File: src/rtl/aud_pkg.sv
// Shared types and constants for the I2S audio transmitter.
package aud_pkg;

  typedef enum logic [1:0] {
    IDLE  = 2'd0,
    SHIFT = 2'd1,
    PAD   = 2'd2
  } aud_state_e;

  // Channel encoding of the frame clock.
  localparam logic LEFT  = 1'b0;
  localparam logic RIGHT = 1'b1;

endpackage

File: src/rtl/aud_sample_fifo.sv
// Stereo sample-pair FIFO clocked on the falling bit clock.
// Pointers carry one extra wrap bit so full and empty are told apart by the level.
module aud_sample_fifo #(
  parameter int WIDTH = 32,
  parameter int DEPTH = 4
) (
  input  logic                       bclk,
  input  logic                       i_rst_n,
  input  logic                       push,
  input  logic [WIDTH-1:0]           wdata,
  input  logic                       pop,
  output logic [WIDTH-1:0]           rdata,
  output logic                       full,
  output logic                       empty,
  output logic [$clog2(DEPTH):0]     level
);

  localparam int AW = $clog2(DEPTH);

  logic [WIDTH-1:0] mem [DEPTH];
  logic [AW:0]      wr_ptr;
  logic [AW:0]      rd_ptr;
  logic             do_push;
  logic             do_pop;

  assign level   = wr_ptr - rd_ptr;
  assign full    = (level == (AW+1)'(DEPTH));
  assign empty   = (level == '0);
  assign do_push = push && !full;
  assign do_pop  = pop && !empty;
  assign rdata   = mem[rd_ptr[AW-1:0]];

  // Pointer update; reset empties the FIFO.
  always_ff @(negedge bclk or negedge i_rst_n) begin
    if (!i_rst_n) begin
      wr_ptr <= '0;
      rd_ptr <= '0;
    end else begin
      if (do_push) wr_ptr <= wr_ptr + 1'b1;
      if (do_pop)  rd_ptr <= rd_ptr + 1'b1;
    end
  end

  // Storage write; contents need no reset since the pointers gate visibility.
  always_ff @(negedge bclk) begin
    if (do_push) mem[wr_ptr[AW-1:0]] <= wdata;
  end

endmodule

File: src/rtl/aud_i2s_tx.sv
// I2S transmitter: buffers stereo pairs and serialises them MSB first,
// one bit clock after each frame-clock transition.
//
// state | meaning
// IDLE  | output low, waiting for a left edge with enable set
// SHIFT | driving word bits, one per falling bit clock
// PAD   | word complete, output low until the next slot edge
module aud_i2s_tx
  import aud_pkg::*;
#(
  parameter int DATA_W     = 16,
  parameter int FIFO_DEPTH = 4
) (
  input  logic                          i_bclk,
  input  logic                          i_rst_n,
  input  logic                          i_daclrck,
  input  logic                          i_en,
  input  logic                          i_mono,
  input  logic                          i_valid,
  input  logic [DATA_W-1:0]             i_data_l,
  input  logic [DATA_W-1:0]             i_data_r,
  output logic                          o_ready,
  output logic [$clog2(FIFO_DEPTH):0]   o_level,
  output logic                          o_underrun,
  input  logic                          i_clr_underrun,
  output logic                          o_aud_dacdat
);

  localparam int CW = $clog2(DATA_W + 1);

  aud_state_e        state_q, state_d;
  logic              lrck_q;
  logic [DATA_W-1:0] sh_q, sh_d;
  logic [CW-1:0]     cnt_q, cnt_d;
  logic              dac_q, dac_d;
  logic [DATA_W-1:0] hold_l_q, hold_l_d;
  logic [DATA_W-1:0] hold_r_q, hold_r_d;
  logic              underrun_q, underrun_d;
  logic              left_edge, right_edge;
  logic              fifo_pop, fifo_full, fifo_empty;
  logic [DATA_W-1:0] fifo_l, fifo_r;
  logic              load;
  logic [DATA_W-1:0] word;

  assign left_edge    = (i_daclrck != lrck_q) && (i_daclrck == LEFT);
  assign right_edge   = (i_daclrck != lrck_q) && (i_daclrck == RIGHT);
  assign o_ready      = !fifo_full;
  assign o_underrun   = underrun_q;
  assign o_aud_dacdat = dac_q & i_en;

  aud_sample_fifo #(
    .WIDTH (2 * DATA_W),
    .DEPTH (FIFO_DEPTH)
  ) u_fifo (
    .bclk    (i_bclk),
    .i_rst_n (i_rst_n),
    .push    (i_valid),
    .wdata   ({i_data_l, i_data_r}),
    .pop     (fifo_pop),
    .rdata   ({fifo_l, fifo_r}),
    .full    (fifo_full),
    .empty   (fifo_empty),
    .level   (o_level)
  );

  // Next-state, shifter and underrun decisions for the current bit clock.
  always_comb begin
    state_d    = state_q;
    sh_d       = sh_q;
    cnt_d      = cnt_q;
    dac_d      = dac_q;
    hold_l_d   = hold_l_q;
    hold_r_d   = hold_r_q;
    underrun_d = underrun_q;
    fifo_pop   = 1'b0;
    load       = 1'b0;
    word       = '0;

    if (i_clr_underrun) underrun_d = 1'b0;

    if (!i_en) begin
      state_d = IDLE;
      dac_d   = 1'b0;
    end else begin
      case (state_q)
        IDLE: begin
          dac_d = 1'b0;
          load  = left_edge;
        end
        SHIFT, PAD: begin
          if (left_edge || right_edge) begin
            load = 1'b1;
          end else if (state_q == SHIFT) begin
            if (cnt_q < CW'(DATA_W - 1)) begin
              dac_d = sh_q[DATA_W-1];
              sh_d  = {sh_q[DATA_W-2:0], 1'b0};
              cnt_d = cnt_q + 1'b1;
            end else begin
              state_d = PAD;
              dac_d   = 1'b0;
              cnt_d   = CW'(DATA_W);
            end
          end else begin
            dac_d = 1'b0;
          end
        end
        default: begin
          state_d = IDLE;
          dac_d   = 1'b0;
        end
      endcase

      // A left edge fetches a new pair; an empty FIFO sends silence and flags it.
      if (load && left_edge) begin
        fifo_pop = !fifo_empty;
        hold_l_d = fifo_empty ? '0 : fifo_l;
        hold_r_d = fifo_empty ? '0 : fifo_r;
        if (fifo_empty) underrun_d = 1'b1;
        word = hold_l_d;
      end else if (load) begin
        word = i_mono ? hold_l_q : hold_r_q;
      end

      if (load) begin
        state_d = SHIFT;
        dac_d   = word[DATA_W-1];
        sh_d    = {word[DATA_W-2:0], 1'b0};
        cnt_d   = '0;
      end
    end
  end

  // State and datapath registers on the falling bit clock.
  always_ff @(negedge i_bclk or negedge i_rst_n) begin
    if (!i_rst_n) begin
      state_q    <= IDLE;
      lrck_q     <= 1'b1;
      sh_q       <= '0;
      cnt_q      <= '0;
      dac_q      <= 1'b0;
      hold_l_q   <= '0;
      hold_r_q   <= '0;
      underrun_q <= 1'b0;
    end else begin
      state_q    <= state_d;
      lrck_q     <= i_daclrck;
      sh_q       <= sh_d;
      cnt_q      <= cnt_d;
      dac_q      <= dac_d;
      hold_l_q   <= hold_l_d;
      hold_r_q   <= hold_r_d;
      underrun_q <= underrun_d;
    end
  end

endmodule

File: config.mk
export PLATFORM = ihp-sg13g2
export DESIGN_NAME = aud_i2s_tx
export DESIGN_NICKNAME = d
export VERILOG_FILES = /design/src/rtl/aud_pkg.sv /design/src/rtl/aud_sample_fifo.sv /design/src/rtl/aud_i2s_tx.sv
export SDC_FILE = /design/constraint.sdc
export NUM_CORES = 1
export LEC_CHECK = 0
export ABC_AREA = 0
export BUFFER_PORTS_ARGS = -buffer_cell sg13g2_buf_2
export CELL_PAD_IN_SITES_DETAIL_PLACEMENT = 1
export CELL_PAD_IN_SITES_GLOBAL_PLACEMENT = 1
export CORE_ASPECT_RATIO = 1.1
export CORE_UTILIZATION = 52
export CTS_CLUSTER_DIAMETER = 80
export DETAILED_ROUTE_END_ITERATION = 10
export GPL_TIMING_DRIVEN = 0
export PLACE_DENSITY_LB_ADDON = 0.1
export SLEW_MARGIN = 20
export SYNTH_ARGS = -nofsm -noshare
export SYNTH_HDL_FRONTEND = slang
export SYNTH_SLANG_ARGS = --single-unit
File: constraint.sdc
create_clock -name i_bclk -period 2 [get_ports i_bclk]
set_clock_uncertainty 0.2 [all_clocks]
set_input_delay 0.4 -clock i_bclk [delete_from_list [all_inputs] [get_ports i_bclk]]
set_output_delay 0.4 -clock i_bclk [all_outputs]
set_load 0.005 [all_outputs]
File: ihp-sg13g2_excerpts/config.mk
# Some lines of ihp-sg13g2/config.mk
# A value set with ?= is a default, which the design's own settings replace.
export DONT_USE_CELLS += \
sg13g2_lgcp_1 \
sg13g2_sighold \
sg13g2_slgcp_1 \
sg13g2_dfrbp_2
export IO_PLACER_V ?= Metal2
export IO_PLACER_H ?= Metal3
export CORE_MARGIN ?= 17.5
export PLACE_DENSITY ?= 0.65
export MIN_ROUTING_LAYER    ?= Metal2
export MAX_ROUTING_LAYER    ?= Metal5
File: ihp-sg13g2_excerpts/tech.lef
# Some lines of ihp-sg13g2/lef/sg13g2_tech.lef
LAYER Metal2
  TYPE ROUTING ;
  DIRECTION VERTICAL ;
  PITCH 0.48 ;
  WIDTH 0.20 ;
END Metal2
LAYER Metal3
  TYPE ROUTING ;
  DIRECTION HORIZONTAL ;
  PITCH 0.42 ;
  WIDTH 0.20 ;
END Metal3
LAYER Metal4
  TYPE ROUTING ;
  DIRECTION VERTICAL ;
  PITCH 0.48 ;
  WIDTH 0.20 ;
END Metal4
LAYER Metal5
  TYPE ROUTING ;
  DIRECTION HORIZONTAL ;
  PITCH 0.42 ;
  WIDTH 0.20 ;
END Metal5
# Some lines of ihp-sg13g2/lef/sg13g2_stdcell.lef
SITE CoreSite
  CLASS CORE ;
  SIZE 0.48 BY 3.78 ;
END CoreSite
File: ihp-sg13g2_excerpts/setRC.tcl
# Some lines of ihp-sg13g2/setRC.tcl
# kohm/um and pF/um, for estimates until the routed wires are extracted.
set_layer_rc -layer Metal2 -resistance 2.53519E-03 -capacitance 1.69121E-04
set_layer_rc -layer Metal3 -resistance 1.54329E-03 -capacitance 1.82832E-04
set_layer_rc -layer Metal4 -resistance 6.31424E-04 -capacitance 1.66454E-04
set_layer_rc -layer Metal5 -resistance 6.84051E-04 -capacitance 8.57431E-05
set_wire_rc -signal -resistance 2.07259E-03 -capacitance 1.73072E-04
set_wire_rc -clock -resistance 2.48603E-03 -capacitance 1.44812E-04
File: ihp-sg13g2_excerpts/cells.lib
/* Parts of the Liberty data used for synthesis and timing (excerpt, values as in the source).
   Cells: for some kinds of gate, the type with the most instances after synthesis of run 1. The
   tables are samples, cut to their first index points. Everything else is left out. */
/* ihp-sg13g2/lib/sg13g2_stdcell_typ_1p20V_25C.lib */
library (sg13g2_stdcell_typ_1p20V_25C) {
  delay_model : table_lookup;
  capacitive_load_unit (1,pf);
  leakage_power_unit : "1pW";
  time_unit : "1ns";
  voltage_unit : "1V";
  nom_temperature : 25;
  nom_voltage : 1.2;
  operating_conditions (sg13g2_stdcell_typ_1p20V_25C) {
    process : 1;
    temperature : 25;
    voltage : 1.2;
  }
  power_lut_template (passive_POWER_7x1ds1) {
    variable_1 : input_transition_time;
  }
  cell (sg13g2_dfrbpq_1) {
    area : 48.9888;
    cell_leakage_power : 510.516;
    pin (Q) {
      direction : "output";
      function : "IQ";
    }
    pin (CLK) {
      direction : "input";
      capacitance : 0.00276968;
      internal_power () {
        rise_power (passive_POWER_7x1ds1) {
          index_1 ("0.0186, 0.0966");
          values ( \
            "0.0110468, 0.0106605" \
          );
        }
      }
    }
    pin (D) {
      direction : "input";
      capacitance : 0.00141962;
    }
    pin (RESET_B) {
      direction : "input";
      capacitance : 0.00508666;
    }
    ff (IQ,IQN) {
      clear : "RESET_B'";
      clocked_on : "CLK";
      next_state : "D";
    }
  }
  cell (sg13g2_mux2_1) {
    area : 18.144;
    cell_leakage_power : 246.339;
    pin (X) {
      direction : "output";
      function : "(!S*A0)+(S*A1)";
    }
    pin (A0) {
      direction : "input";
      capacitance : 0.00278055;
    }
    pin (A1) {
      direction : "input";
      capacitance : 0.00288461;
    }
    pin (S) {
      direction : "input";
      capacitance : 0.00505031;
    }
  }
  cell (sg13g2_nand2_1) {
    area : 7.2576;
    cell_leakage_power : 81.2456;
    pin (Y) {
      direction : "output";
      function : "!(A*B)";
    }
    pin (A) {
      direction : "input";
      capacitance : 0.00288593;
    }
    pin (B) {
      direction : "input";
      capacitance : 0.00297812;
    }
  }
  cell (sg13g2_nor2_1) {
    area : 7.2576;
    cell_leakage_power : 82.9235;
    pin (Y) {
      direction : "output";
      function : "!(A+B)";
    }
    pin (A) {
      direction : "input";
      capacitance : 0.00304068;
    }
    pin (B) {
      direction : "input";
      capacitance : 0.00291906;
    }
  }
  cell (sg13g2_o21ai_1) {
    area : 9.072;
    cell_leakage_power : 126.64;
    pin (Y) {
      direction : "output";
      function : "!((A1+A2)*B1)";
    }
    pin (A1) {
      direction : "input";
      capacitance : 0.00337155;
    }
    pin (A2) {
      direction : "input";
      capacitance : 0.0033406;
    }
    pin (B1) {
      direction : "input";
      capacitance : 0.00320963;
    }
  }
}
**The excerpt's cells in the synthesized netlist of run 1**

Cells by type:

| cell | count | total area (um^2) |
|---|---|---|
| dfrbpq_1 | 191 | 9356.9 |
| mux2_1 | 133 | 2413.2 |
| nand2_1 | 104 | 754.8 |
| o21ai_1 | 70 | 635.0 |
| nor2_1 | 31 | 225.0 |
| types not in the excerpt (29) | 201 | 3264.1 |
| total | 730 | 16648.9 |

==> impl_metrics.env, run 1 <==
export IMPL_synth_seq_cells=191
export IMPL_drc=0
export IMPL_layout_setup_ws_ps=-892
export IMPL_cp_end_kind="output port"
export IMPL_worst_pin_slew_ps=439
export IMPL_yosysSeqAreaShare_pct=56.2
export IMPL_wl_metal3_um=19800
export IMPL_synth_most_common_cell="dfrbpq_1"
export IMPL_start_util_pct=52.9
export IMPL_cts_clk_slew_worst_paths_ps=50
export IMPL_synth_top_area_share_pct=56.2
export IMPL_cts_root_buffer="buf_8"
export IMPL_postRouteAntennaNets=0
export IMPL_wl_um=55300
export IMPL_pwr_share_comb_pct=31.0
export IMPL_ys_top_cells_by_count="dfrbpq_1 (191), mux2_1 (133), nand2_1 (104)"
export IMPL_clockPowerShare_pct=25.3
export IMPL_grt_max_degree=17
export IMPL_post_place_ws_ps=-1320
export IMPL_htree_levels=5
export IMPL_grt_total_usage_pct=13.9
export IMPL_cts_tree="done"
export IMPL_crit_fanout=4
export IMPL_hp_class="reg2reg"
export IMPL_die_x_um=206
export IMPL_cts_sinks=191
export IMPL_fp_coreArea_mm2=0.0315
export IMPL_drtIter0Drc=802
export IMPL_final_area_mm2=0.0238
export IMPL_power_density_mw_per_mm2=829
export IMPL_rsz0062_at_grt="true"
export IMPL_whs_ps=100
export IMPL_power_switching_mw=6.09
export IMPL_intPower_mw=13.6
export IMPL_utilization_pct=75.6
export IMPL_antenna_found_initial=0
export IMPL_violations="fanout limit, setup timing"
export IMPL_yosys_top_cells_area="dfrbpq_1 (56%), mux2_1 (14%), mux4_1 (7.3%)"
export IMPL_grt_pass1_vias=8287
export IMPL_final_cells=1272
export IMPL_setup_viol=108
export IMPL_maxCapViolations=0
export IMPL_worstPathRequired_ps=1400
export IMPL_ys_warn_count=1
export IMPL_diodes=0
export IMPL_metal2Wirelength_um=30400
export IMPL_die_h_um=223
export IMPL_portBuffers=42
export IMPL_insertion_delay_ps=430
export IMPL_routabilityCongestion=0.478
export IMPL_yosysTopAreaCell="dfrbpq_1"
export IMPL_nWellTaps=0
export IMPL_start_kind="register"
export IMPL_avgSynthCellArea_um2=22.8
export IMPL_final_setup_tns_ps=-16720
export IMPL_clock_path_buffers=3
export IMPL_drive_above_1_share_pct=21.7
export IMPL_path_class="reg2out"
export IMPL_slew_headroom_pct=82.5
export IMPL_num_rows=49
export IMPL_hpwl_um=27000
export IMPL_wl_metal4_um=5010
export IMPL_ir_drop_mv=8.17
export IMPL_fin_total_pwr_mw=19.7
export IMPL_final_nets=1312
export IMPL_pwr_share_seq_pct=43.7
export IMPL_placed_cells_incl_taps=955
export IMPL_place_area_mm2=0.0189
export IMPL_wire_per_inst_um=43.5
export IMPL_switching_share_pct=30.9
export IMPL_critPathArrivalTime_ps=2290
export IMPL_ios=45
export IMPL_grt_overflow=0
export IMPL_nFillCells=1685
export IMPL_status="finished, violations left"
export IMPL_firstDrtPassIters=5
export IMPL_via_per_inst=6.89
export IMPL_area_delta_synth_final_pct=42.9
export IMPL_synth_area_mm2=0.0166
export IMPL_syn_instance_count=730
export IMPL_cts_buffers_inserted=49
export IMPL_vias=8768
export IMPL_synth_ff_type="dfrbpq_1"
export IMPL_grt_pass1_wl_um=69900
export IMPL_p_leak_nw=563
export IMPL_hold_viol=0
export IMPL_drv_fanout=1
export IMPL_hold_buffers=0
export IMPL_die_area_mm2=0.0458
export IMPL_drv_slew=0
export IMPL_synth_cell_types=34
==> critical path, cell delays in order (launching register included) <==
cell	delay, ps
dfrbpq_2	220
buf_1	90
xnor2_1	190
nand3b_1	180
buf_4	130
buf_2	80
==> what timing repair did <==
| action | 4_1_cts | 5_1_grt |
|---|---|---|
| setup endpoints to repair | 183 | 155 |
| pin swaps | 38 | 58 |
| cloned | 0 | 0 |
| setup buffers | 54 | 40 |
| resized for setup | 164 | 72 |
==> power groups by stage <==
stage,clock [mW],combinational (mW),sequential [mW]
after global placement,0.409,4.57,8.33
after floorplan,0.409,3.65,8.15
after global routing,5.28,6.39,8.71
final,4.99,6.11,8.63
after detailed placement,0.409,4.91,8.46
after CTS,4.52,5.50,8.45
==> final cells by class <==
class	count	area (um2)	share of cell area (%)
flip-flops and latches	191	9360	39.3
multi-input cells	473	6620	27.8
repair buffers	181	2940	12.4
clock buffers	49	1500	6.32
plain buffers	51	1340	5.65
clock inverters	192	1050	4.39
tie cells	128	929	3.90
inverters	7	54.4	0.229
==> state kept, by name (all words and copies together) (netlist names) <==
register,cells
hold_l_q,16
u_fifo.rd_ptr,3
lrck_q,1
u_fifo.wr_ptr,3
dac_q,1
cnt_q,5
o_underrun,1
sh_q,15
hold_r_q,16
state_q,2
u_fifo.mem,128
==> layer usage <==
metal / share of wire [%] / global-route usage, %
Metal3: 36 / 17.9
Metal4: 9.1 / 0.914
Metal5: 0.080 / 0
Metal2: 55 / 39.6
==> worst paths after layout <==
| path | start | endpoint | slack [ps] | cells past startpoint |
|---|---|---|---|---|
| worst min register to register | hold_r_q[12] | hold_r_q[12] | 100 | 2 |
| worst max register to register | u_fifo.rd_ptr[0] | hold_r_q[6] | -150 | 10 |
| min in group asynchronous | i_rst_n | hold_r_q[7] | 1200 | 2 |
| worst min-delay path | hold_r_q[12] | hold_r_q[12] | 100 | 2 |
| max in group asynchronous | i_rst_n | u_fifo.rd_ptr[2] | 10 | 3 |
| worst max-delay path | u_fifo.rd_ptr[1] | o_ready | -890 | 5 |
==> cells in the final DEF, fill, tap and decap left out, types with 21 or more instances in the layout <==
| cell type | netlist | routed |
|---|---|---|
| buf_1 | 18 | 75 |
| o21ai_1 | 70 | 70 |
| mux4_1 | 32 | 32 |
| nand2b_1 | 21 | 21 |
| nand2_2 | 2 | 47 |
| nor2_1 | 31 | 27 |
| buf_16 | 5 | 65 |
| inv_1 | 7 | 196 |
| buf_8 | 8 | 64 |
| buf_2 | 14 | 61 |
| nand2_1 | 104 | 59 |
| dfrbpq_1 | 191 | 189 |
| mux2_1 | 133 | 133 |
| tiehi | 1 | 128 |
==> kinds of logic (layout without fill, tap and decap cells) <==
kind of cell / count (synthesis) / in the layout / share of synthesized area [%]
xor gates and xnor gates: 11 / 11 / 0.959
and+or+nand+nor: 187 / 187 / 8.91
buffers and inverters: 65 / 480 / 5.43
DFF: 191 / 191 / 56.2
muxes: 165 / 165 / 21.8
other: 1 / 128 / 0.0436
AOI/OAI and AO/OA: 110 / 110 / 6.64
Power figures use the tool's default switching activity.
==> run 2, diff against run 1 <==
--- a/config.mk
+++ b/config.mk
@@ -13,6 +13,7 @@
 export CORE_UTILIZATION = 52
 export CTS_CLUSTER_DIAMETER = 80
 export DETAILED_ROUTE_END_ITERATION = 10
+export GPL_ROUTABILITY_DRIVEN = 0
 export GPL_TIMING_DRIVEN = 0
 export PLACE_DENSITY_LB_ADDON = 0.1
 export SLEW_MARGIN = 20
==> constraint.sdc (replaced) <==
create_clock -name i_bclk -period 3.3 [get_ports i_bclk]
set_clock_uncertainty 0.2 [all_clocks]
set_input_delay 0.66 -clock i_bclk [delete_from_list [all_inputs] [get_ports i_bclk]]
set_output_delay 0.66 -clock i_bclk [all_outputs]
set_load 0.005 [all_outputs]
==> run 2 against run 1 <==
Net effect:
- the run still ends with fanout limit, setup timing unresolved
- worst setup slack gained 420 ps
- design area fell by 8.0%
- global-route usage fell by 0.51 points
- register-to-register slack improved by 330 ps
- via count fell by 10%
- combinational power fell by 38%
- first-iteration DRC count shrank 29%
- sequential share of layout area up 3.4 points
- wire length shrank 19%
- sequential cell count unchanged
- largest cell class unchanged
==> impl_metrics.env, run 2 (same netlist as run 1, synthesis figures left out) <==
export IMPL_final_cell_mix="inv_1 (198), dfrbpq_1 (188), mux2_1 (133), tiehi (128), buf_1 (88)"
export IMPL_cts_clk_slew_worst_paths_ps=40
export IMPL_pwr_share_seq_pct=43.6
export IMPL_hpwl_um=26400
export IMPL_fp_coreArea_mm2=0.0315
export IMPL_rsz0062_at_grt="true"
export IMPL_via_per_inst=6.37
export IMPL_setup_viol=28
export IMPL_drive_above_1_share_pct=16.8
export IMPL_insertion_delay_ps=430
export IMPL_htree_levels=5
export IMPL_clock_path_buffers=3
export IMPL_grt_overflow=0
export IMPL_worst_pin_slew_ps=454
export IMPL_wl_metal4_um=2680
export IMPL_firstDrtPassIters=5
export IMPL_num_rows=49
export IMPL_crit_fanout=4
export IMPL_ir_drop_mv=6.94
export IMPL_ios=45
export IMPL_critPathArrivalTime_ps=2910
export IMPL_p_leak_nw=632
export IMPL_cp_end_kind="output port"
export IMPL_grt_pass1_vias=8183
export IMPL_start_kind="register"
export IMPL_metal2Wirelength_um=25400
export IMPL_power_switching_mw=3.42
export IMPL_drv_fanout=1
export IMPL_grt_total_usage_pct=13.4
export IMPL_die_h_um=223
export IMPL_hold_buffers=0
export IMPL_cts_root_buffer="buf_8"
export IMPL_start_util_pct=52.9
export IMPL_drtIter0Drc=571
export IMPL_path_class="reg2out"
export IMPL_worstPathRequired_ps=2440
export IMPL_portBuffers=42
export IMPL_die_x_um=206
export IMPL_slew_headroom_pct=81.9
export IMPL_power_density_mw_per_mm2=540
export IMPL_cts_buffers_inserted=49
export IMPL_maxCapViolations=0
export IMPL_switching_share_pct=28.9
export IMPL_final_nets=1275
export IMPL_cts_sinks=191
export IMPL_die_area_mm2=0.0458
export IMPL_layout_setup_ws_ps=-474
export IMPL_drc=0
export IMPL_whs_ps=86.1
export IMPL_status="finished, violations left"
export IMPL_clockPowerShare_pct=24.3
export IMPL_hold_viol=0
export IMPL_final_common_cell="inv_1"
export IMPL_cts_tree="done"
export IMPL_wl_um=44700
export IMPL_wire_per_inst_um=36.2
export IMPL_grt_max_degree=17
export IMPL_hp_class="reg2reg"
export IMPL_pwr_share_comb_pct=32.2
export IMPL_diodes=0
export IMPL_violations="fanout limit, setup timing"
export IMPL_antenna_found_initial=0
export IMPL_postRouteAntennaNets=0
export IMPL_utilization_pct=69.6
export IMPL_nFillCells=1866
export IMPL_drv_slew=0
export IMPL_nWellTaps=0
export IMPL_wl_metal3_um=16500
export IMPL_area_delta_synth_final_pct=31.5
export IMPL_grt_pass1_wl_um=67100
export IMPL_vias=7863
export IMPL_intPower_mw=8.39
export IMPL_largest_reg_flops=128
==> run 2: critical path: stages (launching register included) <==
cell	delay [ps]
dfrbpq_1	190
buf_8	80
inv_1	40
nand2_2	60
nor2_2	50
o21ai_1	170
xor2_1	160
buf_2	110
==> run 2: final cells by class <==
type | instances | area (um2) | area share (%)
clock buffers | 49 | 1500 | 6.87
multi-input cells | 473 | 6560 | 30.0
repair buffers | 140 | 1400 | 6.41
inverters | 7 | 50.8 | 0.232
plain buffers | 55 | 1040 | 4.73
tie cells | 128 | 929 | 4.24
clock inverters | 192 | 1050 | 4.77
flip-flops and latches | 191 | 9360 | 42.8
==> run 2: routing by layer <==
metal | vias to the layer above | part of all wire, % | global-route usage (%)
Metal2 | 3897 | 57 | 37.4
Metal4 | 7 | 6.0 | 1.61
Metal5 | - | 0.081 | 0
Metal3 | 298 | 37 | 17.2
Metal1 | 3661 | - | -
==> run 2: path summary, 6_finish.rpt <==
check / end / depth (start not counted) / slack (ps) / from
worst max register to register: sh_q[8] / 33 / 180 / u_fifo.wr_ptr[1]
worst max-delay path: o_level[2] / 7 / -470 / u_fifo.wr_ptr[0]
min in group asynchronous: hold_r_q[15] / 2 / 2090 / i_rst_n
max in group asynchronous: hold_r_q[6] / 4 / 130 / i_rst_n
worst min register to register: hold_l_q[7] / 2 / 90 / hold_l_q[7]
worst min-delay path: hold_l_q[7] / 2 / 90 / hold_l_q[7]
==> run 2: power by group through the flow <==
| stage | clock (mW) | combinational, mW | sequential, mW |
|---|---|---|---|
| finish | 2.87 | 3.80 | 5.15 |
| global route | 3.07 | 4.05 | 5.22 |
| CTS | 2.72 | 3.71 | 5.09 |
| detailed placement | 0.248 | 2.87 | 5.10 |
| global placement | 0.248 | 2.68 | 5.03 |
| floorplan | 0.248 | 2.11 | 4.92 |
==> run 2: stage by stage <==
| stage | power (mW) | TNS [ps] | area [um2] | worst slack [ps] | instances |
|---|---|---|---|---|---|
| after floorplan | 7.29 | -273 | 17600 | -53.6 | 857 |
| after CTS | 11.5 | -10400 | 22000 | -492 | 1248 |
| after global placement | 7.96 | -27140 | 18000 | -295 | 899 |
| final | 11.8 | -3270 | 21900 | -474 | 1235 |
| after detailed placement | 8.21 | -52780 | 18400 | -566 | 953 |
| after global routing | 12.3 | -9360 | 21900 | -534 | 1235 |
==> run 2: what timing repair did <==
item,CTS,global route
endpoints found under the setup margin,38,56
pin swaps,27,8
gates resized for setup,99,11
setup buffers,113,4
